$ cat src/rtl/fp_mul_pipe.sv
// Pipelined parametrised FP multiplier: unpack, multiply, round/pack.
// Denormals flush to zero; round-to-nearest-even; per-result flags.
module fp_mul_pipe #(
  parameter int EXP_W = 8,
  parameter int MAN_W = 23,
  parameter int W     = EXP_W + MAN_W + 1
) (
  input  logic         clk,
  input  logic         rst_n,
  input  logic         in_valid,
  output logic         in_ready,
  input  logic [W-1:0] a,
  input  logic [W-1:0] b,
  output logic         out_valid,
  input  logic         out_ready,
  output logic [W-1:0] c,
  output logic [3:0]   flags
);

  localparam int P  = 2 * MAN_W + 2;
  localparam int EW = EXP_W + 2;
  localparam logic [EXP_W-1:0] EMAX = '1;
  localparam logic [EW-1:0] BIAS =
    EW'((1 << (EXP_W - 1)) - 1);
  localparam logic [W-1:0] QNAN =
    {1'b0, EMAX, 1'b1, {(MAN_W-1){1'b0}}};

  logic stall;
  logic take;

  assign stall    = out_valid & ~out_ready;
  assign in_ready = ~stall;
  assign take     = in_valid & in_ready;

  logic [EXP_W-1:0] ea, eb;
  logic [MAN_W-1:0] fa, fb;
  logic a_zero, a_inf, a_nan, a_snan;
  logic b_zero, b_inf, b_nan, b_snan;
  logic sgn;
  logic [EW-1:0] e_sum;

  assign ea = a[W-2 -: EXP_W];
  assign eb = b[W-2 -: EXP_W];
  assign fa = a[MAN_W-1:0];
  assign fb = b[MAN_W-1:0];

  assign a_zero = (ea == '0);
  assign b_zero = (eb == '0);
  assign a_inf  = (ea == EMAX) & (fa == '0);
  assign b_inf  = (eb == EMAX) & (fb == '0);
  assign a_nan  = (ea == EMAX) & (fa != '0);
  assign b_nan  = (eb == EMAX) & (fb != '0);
  assign a_snan = a_nan & ~fa[MAN_W-1];
  assign b_snan = b_nan & ~fb[MAN_W-1];

  assign sgn   = a[W-1] ^ b[W-1];
  assign e_sum = EW'({2'b00, ea}) + EW'({2'b00, eb}) - BIAS;

  logic         sp_en;
  logic [W-1:0] sp_val;
  logic [3:0]   sp_flg;

  // Specials resolved up front; the arithmetic path is ignored for them.
  always_comb begin
    sp_en  = 1'b1;
    sp_val = QNAN;
    sp_flg = 4'b0000;
    if (a_nan | b_nan) begin
      sp_flg = {a_snan | b_snan, 3'b000};
    end else if ((a_zero & b_inf) | (a_inf & b_zero)) begin
      sp_flg = 4'b1000;
    end else if (a_inf | b_inf) begin
      sp_val = {sgn, EMAX, {MAN_W{1'b0}}};
    end else if (a_zero | b_zero) begin
      sp_val = {sgn, {(W-1){1'b0}}};
    end else begin
      sp_en = 1'b0;
    end
  end

  logic           v1, v2;
  logic           s1_sign, s2_sign;
  logic [EW-1:0]  s1_exp, s2_exp;
  logic [MAN_W:0] s1_ma, s1_mb;
  logic [P-1:0]   s2_prod;
  logic           s1_sp, s2_sp;
  logic [W-1:0]   s1_spv, s2_spv;
  logic [3:0]     s1_spf, s2_spf;

  logic [P-2:0]   nrm;
  logic [MAN_W-1:0] frac;
  logic           grd, stk, rup, inex;
  logic [MAN_W:0] rsum;
  logic [EW-1:0]  e1;
  logic           ovf, unf;
  logic [W-1:0]   res;
  logic [3:0]     flg;

  assign nrm = s2_prod[P-1] ? s2_prod[P-2:0]
                            : {s2_prod[P-3:0], 1'b0};
  assign frac = nrm[P-2 -: MAN_W];
  assign grd  = nrm[MAN_W];
  assign stk  = |nrm[MAN_W-1:0];
  assign rup  = grd & (stk | frac[0]);
  assign inex = grd | stk;
  assign rsum = {1'b0, frac} + (MAN_W+1)'(rup);
  // Rounding carry leaves rsum[MAN_W-1:0] at zero: 1.0 at exp+1.
  assign e1 = s2_exp + EW'(s2_prod[P-1]) + EW'(rsum[MAN_W]);
  assign ovf = $signed(e1) >= $signed({2'b00, EMAX});
  assign unf = $signed(e1) < $signed(EW'(1));

  always_comb begin
    res = {s2_sign, e1[EXP_W-1:0], rsum[MAN_W-1:0]};
    flg = {3'b000, inex};
    if (s2_sp) begin
      res = s2_spv;
      flg = s2_spf;
    end else if (ovf) begin
      res = {s2_sign, EMAX, {MAN_W{1'b0}}};
      flg = 4'b0101;
    end else if (unf) begin
      res = {s2_sign, {(W-1){1'b0}}};
      flg = 4'b0011;
    end
  end

  always_ff @(posedge clk or negedge rst_n) begin
    if (!rst_n) begin
      v1        <= 1'b0;
      v2        <= 1'b0;
      out_valid <= 1'b0;
      s1_sign   <= 1'b0;
      s1_exp    <= '0;
      s1_ma     <= '0;
      s1_mb     <= '0;
      s1_sp     <= 1'b0;
      s1_spv    <= '0;
      s1_spf    <= '0;
      s2_sign   <= 1'b0;
      s2_exp    <= '0;
      s2_prod   <= '0;
      s2_sp     <= 1'b0;
      s2_spv    <= '0;
      s2_spf    <= '0;
      c         <= '0;
      flags     <= '0;
    end else if (!stall) begin
      v1        <= take;
      v2        <= v1;
      out_valid <= v2;
      if (take) begin
        s1_sign <= sgn;
        s1_exp  <= e_sum;
        s1_ma   <= {1'b1, fa};
        s1_mb   <= {1'b1, fb};
        s1_sp   <= sp_en;
        s1_spv  <= sp_val;
        s1_spf  <= sp_flg;
      end
      if (v1) begin
        s2_sign <= s1_sign;
        s2_exp  <= s1_exp;
        s2_prod <= P'(s1_ma) * P'(s1_mb);
        s2_sp   <= s1_sp;
        s2_spv  <= s1_spv;
        s2_spf  <= s1_spf;
      end
      if (v2) begin
        c     <= res;
        flags <= flg;
      end
    end
  end

endmodule

$ cat config.mk
export PLATFORM = ihp-sg13g2
export DESIGN_NAME = fp_mul_pipe
export DESIGN_NICKNAME = d
export VERILOG_FILES = /design/src/rtl/fp_mul_pipe.sv
export SDC_FILE = /design/constraint.sdc
export NUM_CORES = 2
export LEC_CHECK = 0
export BUFFER_PORTS_ARGS = -buffer_cell sg13g2_buf_2
export CORE_MARGIN = 25
export CORE_UTILIZATION = 30
export DETAILED_ROUTE_END_ITERATION = 7
export HOLD_SLACK_MARGIN = 0.05
export SYNTH_ARGS = -nofsm -noshare
export SYNTH_HDL_FRONTEND = slang
export SYNTH_SLANG_ARGS = --single-unit
$ cat constraint.sdc
create_clock -name clk -period 7.41 [get_ports clk]
set_input_delay 0 -clock clk [delete_from_list [all_inputs] [get_ports clk]]
set_output_delay 0 -clock clk [all_outputs]
set_load 0.005 [all_outputs]
==> results.sh <==
export IMPL_clkTransAtPathRegs_ns=0.02
export IMPL_fin_setup_tns_ns=0
export IMPL_grt_pass1_wl_um=222000
export IMPL_cp_arrival_ns=6.08
export IMPL_vias_per_cell=6.41
export IMPL_antenna_cells=0
export IMPL_cts_tree="done"
export IMPL_die_w_um=513
export IMPL_synth_distinct_cells=37
export IMPL_syn_cell_area_um2=64400
export IMPL_violations="max-fanout violations"
export IMPL_synth_area_leader_cell="xnor2_1"
export IMPL_fmax_ghz=0.169
export IMPL_holdBufCountCts=73
export IMPL_hold_class="in -> reg"
export IMPL_min_from="b[28]"
export IMPL_max_stage_delay_ns=0.43
export IMPL_start_util_pct=30.2
export IMPL_track_usage_pct=6.84
export IMPL_fin_crit_ns=5.90
export IMPL_wirelength_um=145000
export IMPL_fp_dieH_um=513
export IMPL_drc=0
export IMPL_ant_nets=0
export IMPL_grt_max_degree=17
export IMPL_synth_top_area_share_pct=17.9
export IMPL_grt_overflow=0
export IMPL_num_tap_cells=0
export IMPL_drive_gt1_share_pct=3.20
export IMPL_layout_commonest_cell="nand2_1"
export IMPL_drv_fanout=1
export IMPL_ctsResizeCount=0
export IMPL_grt_pass1_vias=34000
export IMPL_drtIter0Drc=2163
export IMPL_tightest_slew_ns=0.921
export IMPL_crit_path_start_kind="register"
export IMPL_relSlewSlack_pct=63.3
export IMPL_report_final_slew_viol_count=0
export IMPL_crit_path_frequent_cell="buf_1"
export IMPL_first_pass_iters=5
export IMPL_hpwl_um=121000
export IMPL_timing_rr_start="s1_mb[7]$_DFFE_PN0P_"
export IMPL_synthTopCellsByArea="xnor2_1, dfrbpq_1, nand2_1"
export IMPL_crit_path_max_fanout=8
export IMPL_synthesis_nets=5629
export IMPL_cp_startpoint="s1_mb[7]$_DFFE_PN0P_"
export IMPL_skew_ns=0.0190
export IMPL_io_buffers=105
export IMPL_syn_avg_cell_area_um2=11.6
export IMPL_nets=5633
export IMPL_finalSetupViolations=0
export IMPL_synthToLayoutAreaGrowth_pct=0.789
export IMPL_min_period_over_period_pct=79.7
export IMPL_slowest_stage="a221oi_1"
export IMPL_hold_violations=0
export IMPL_critPathRequiredTime_ns=7.59
export IMPL_post_drt_wl_per_cell_um=26.1
export IMPL_worstSetupPathType="reg -> reg"
export IMPL_yosysWarnings=1
export IMPL_place_congestion=0.521
export IMPL_status="finished with violations"
export IMPL_clk_latency_ns=0.31
export IMPL_syn_inst=5561
export IMPL_layout_common_cells="nand2_1, xnor2_1, o21ai_1, buf_1, nor2_1"
export IMPL_die_area_um2=263000
export IMPL_cts_root_buf="buf_16"
export IMPL_max_cap_violations=0
export IMPL_h_tree_depth=5
export IMPL_vias=35700
export IMPL_clkSinkCount=166
export IMPL_cp_end_kind="register"
export IMPL_rsz0062_at_grt="false"
export IMPL_core_area_um2=213000
export IMPL_antenna_found_initial=0
export IMPL_synth_seq_cells=166
export IMPL_cts_buffers=49
export IMPL_rows=122
export IMPL_postCtsSetupBuffers=0
export IMPL_seq_area_frac_synth_pct=12.6
export IMPL_io_pins=106
export IMPL_clockBufferDepth=3
-- cell type report --
class | instances | area [um2]
inverter | 119 | 650
sequential | 166 | 8130
clock buffer | 49 | 2220
multi-input combinational | 4689 | 49000
timing repair buffer | 540 | 4790
fill | 14500 | 148000
clock inverter | 6 | 32.7
-- worst paths after layout --
kind,cells after the start,slack (ns),to
setup / recovery,32,1.51,s2_prod[46]$_DFFE_PN0P_
hold / removal,4,0.12,s1_exp[6]$_DFFE_PN0P_
setup reg to reg,32,1.51,s2_prod[46]$_DFFE_PN0P_
hold reg to reg,2,0.28,s2_prod[1]$_DFFE_PN0P_
max in group asynchronous,7,5.77,c[12]$_DFFE_PN0P_
min in group asynchronous,2,0.29,s1_ma[5]$_DFFE_PN0P_
-- routing by layer --
layer,track usage [%],wire [um]
Metal3,11.4,65600
Metal2,16.3,73600
Metal5,0,24
Metal4,0.158,6160
-- metrics by stage --
stage / area (um2) / setup slack [ns] / hold WS (ns) / cells / util (%)
6_report: 64900 / 1.51 / 0.124 / 5569 / 30.4
2_1_floorplan: 64400 / 3.15 / 0.0970 / 5561 / -
5_1_grt: 64900 / 0.895 / 0.0696 / 5569 / 30.4
3_3_place_gp: 61400 / 1.70 / 0.202 / 5441 / 28.8
3_5_place_dp: 61400 / 1.64 / 0.205 / 5441 / 28.8
4_1_cts: 64900 / 1.57 / 0.0552 / 5569 / 30.4
-- worst max-delay path, delay by kind of cell, from the launching register on --
kind                   cells  cell delay (ns)
AO/OA/AOI/OAI              9             1.67
multiplexers               2             0.37
AND/OR/NAND/NOR            3             0.43
XOR/XNOR                   9             1.69
buffers and inverters      9             1.45
flip-flops                 1             0.19
-- state kept, by name, indices dropped and copies added (netlist names), 3 cells and up --
name and flops:
s2_prod 48, s1_ma 24, s1_mb 23, s1_spv 3, s2_spv 3, s1_exp 10
c 32, flags 4, s2_exp 10
-- synthesized netlist by cell type (all sizes together) --
cell	instances
dfrbpq	166
nand2	985
a22oi	152
xnor2	792
nand4	127
nand2b	93
and2	176
a21o	145
nand3	101
or4	4
or2	162
nor2b	92
buf	587
mux2	111
and4	24
nand3b	28
xor2	292
and3	34
nor2	340
a21oi	296
nor3	59
o21ai	543
inv	119
a221oi	53
nor4	47
or3	33
-- cells by family after synthesis --
group,count (synthesis),share of synthesized area [%]
AOI/OAI and AO/OA,1189,18.5
DFF,166,12.6
muxes,111,3.13
buffers and inverters,706,11.2
and+or+nand+nor,2305,30.1
xor gates and xnor gates,1084,24.5
Power is not shown: default switching activity piles up to over one toggle a cycle in this logic, so the estimate is an artifact.
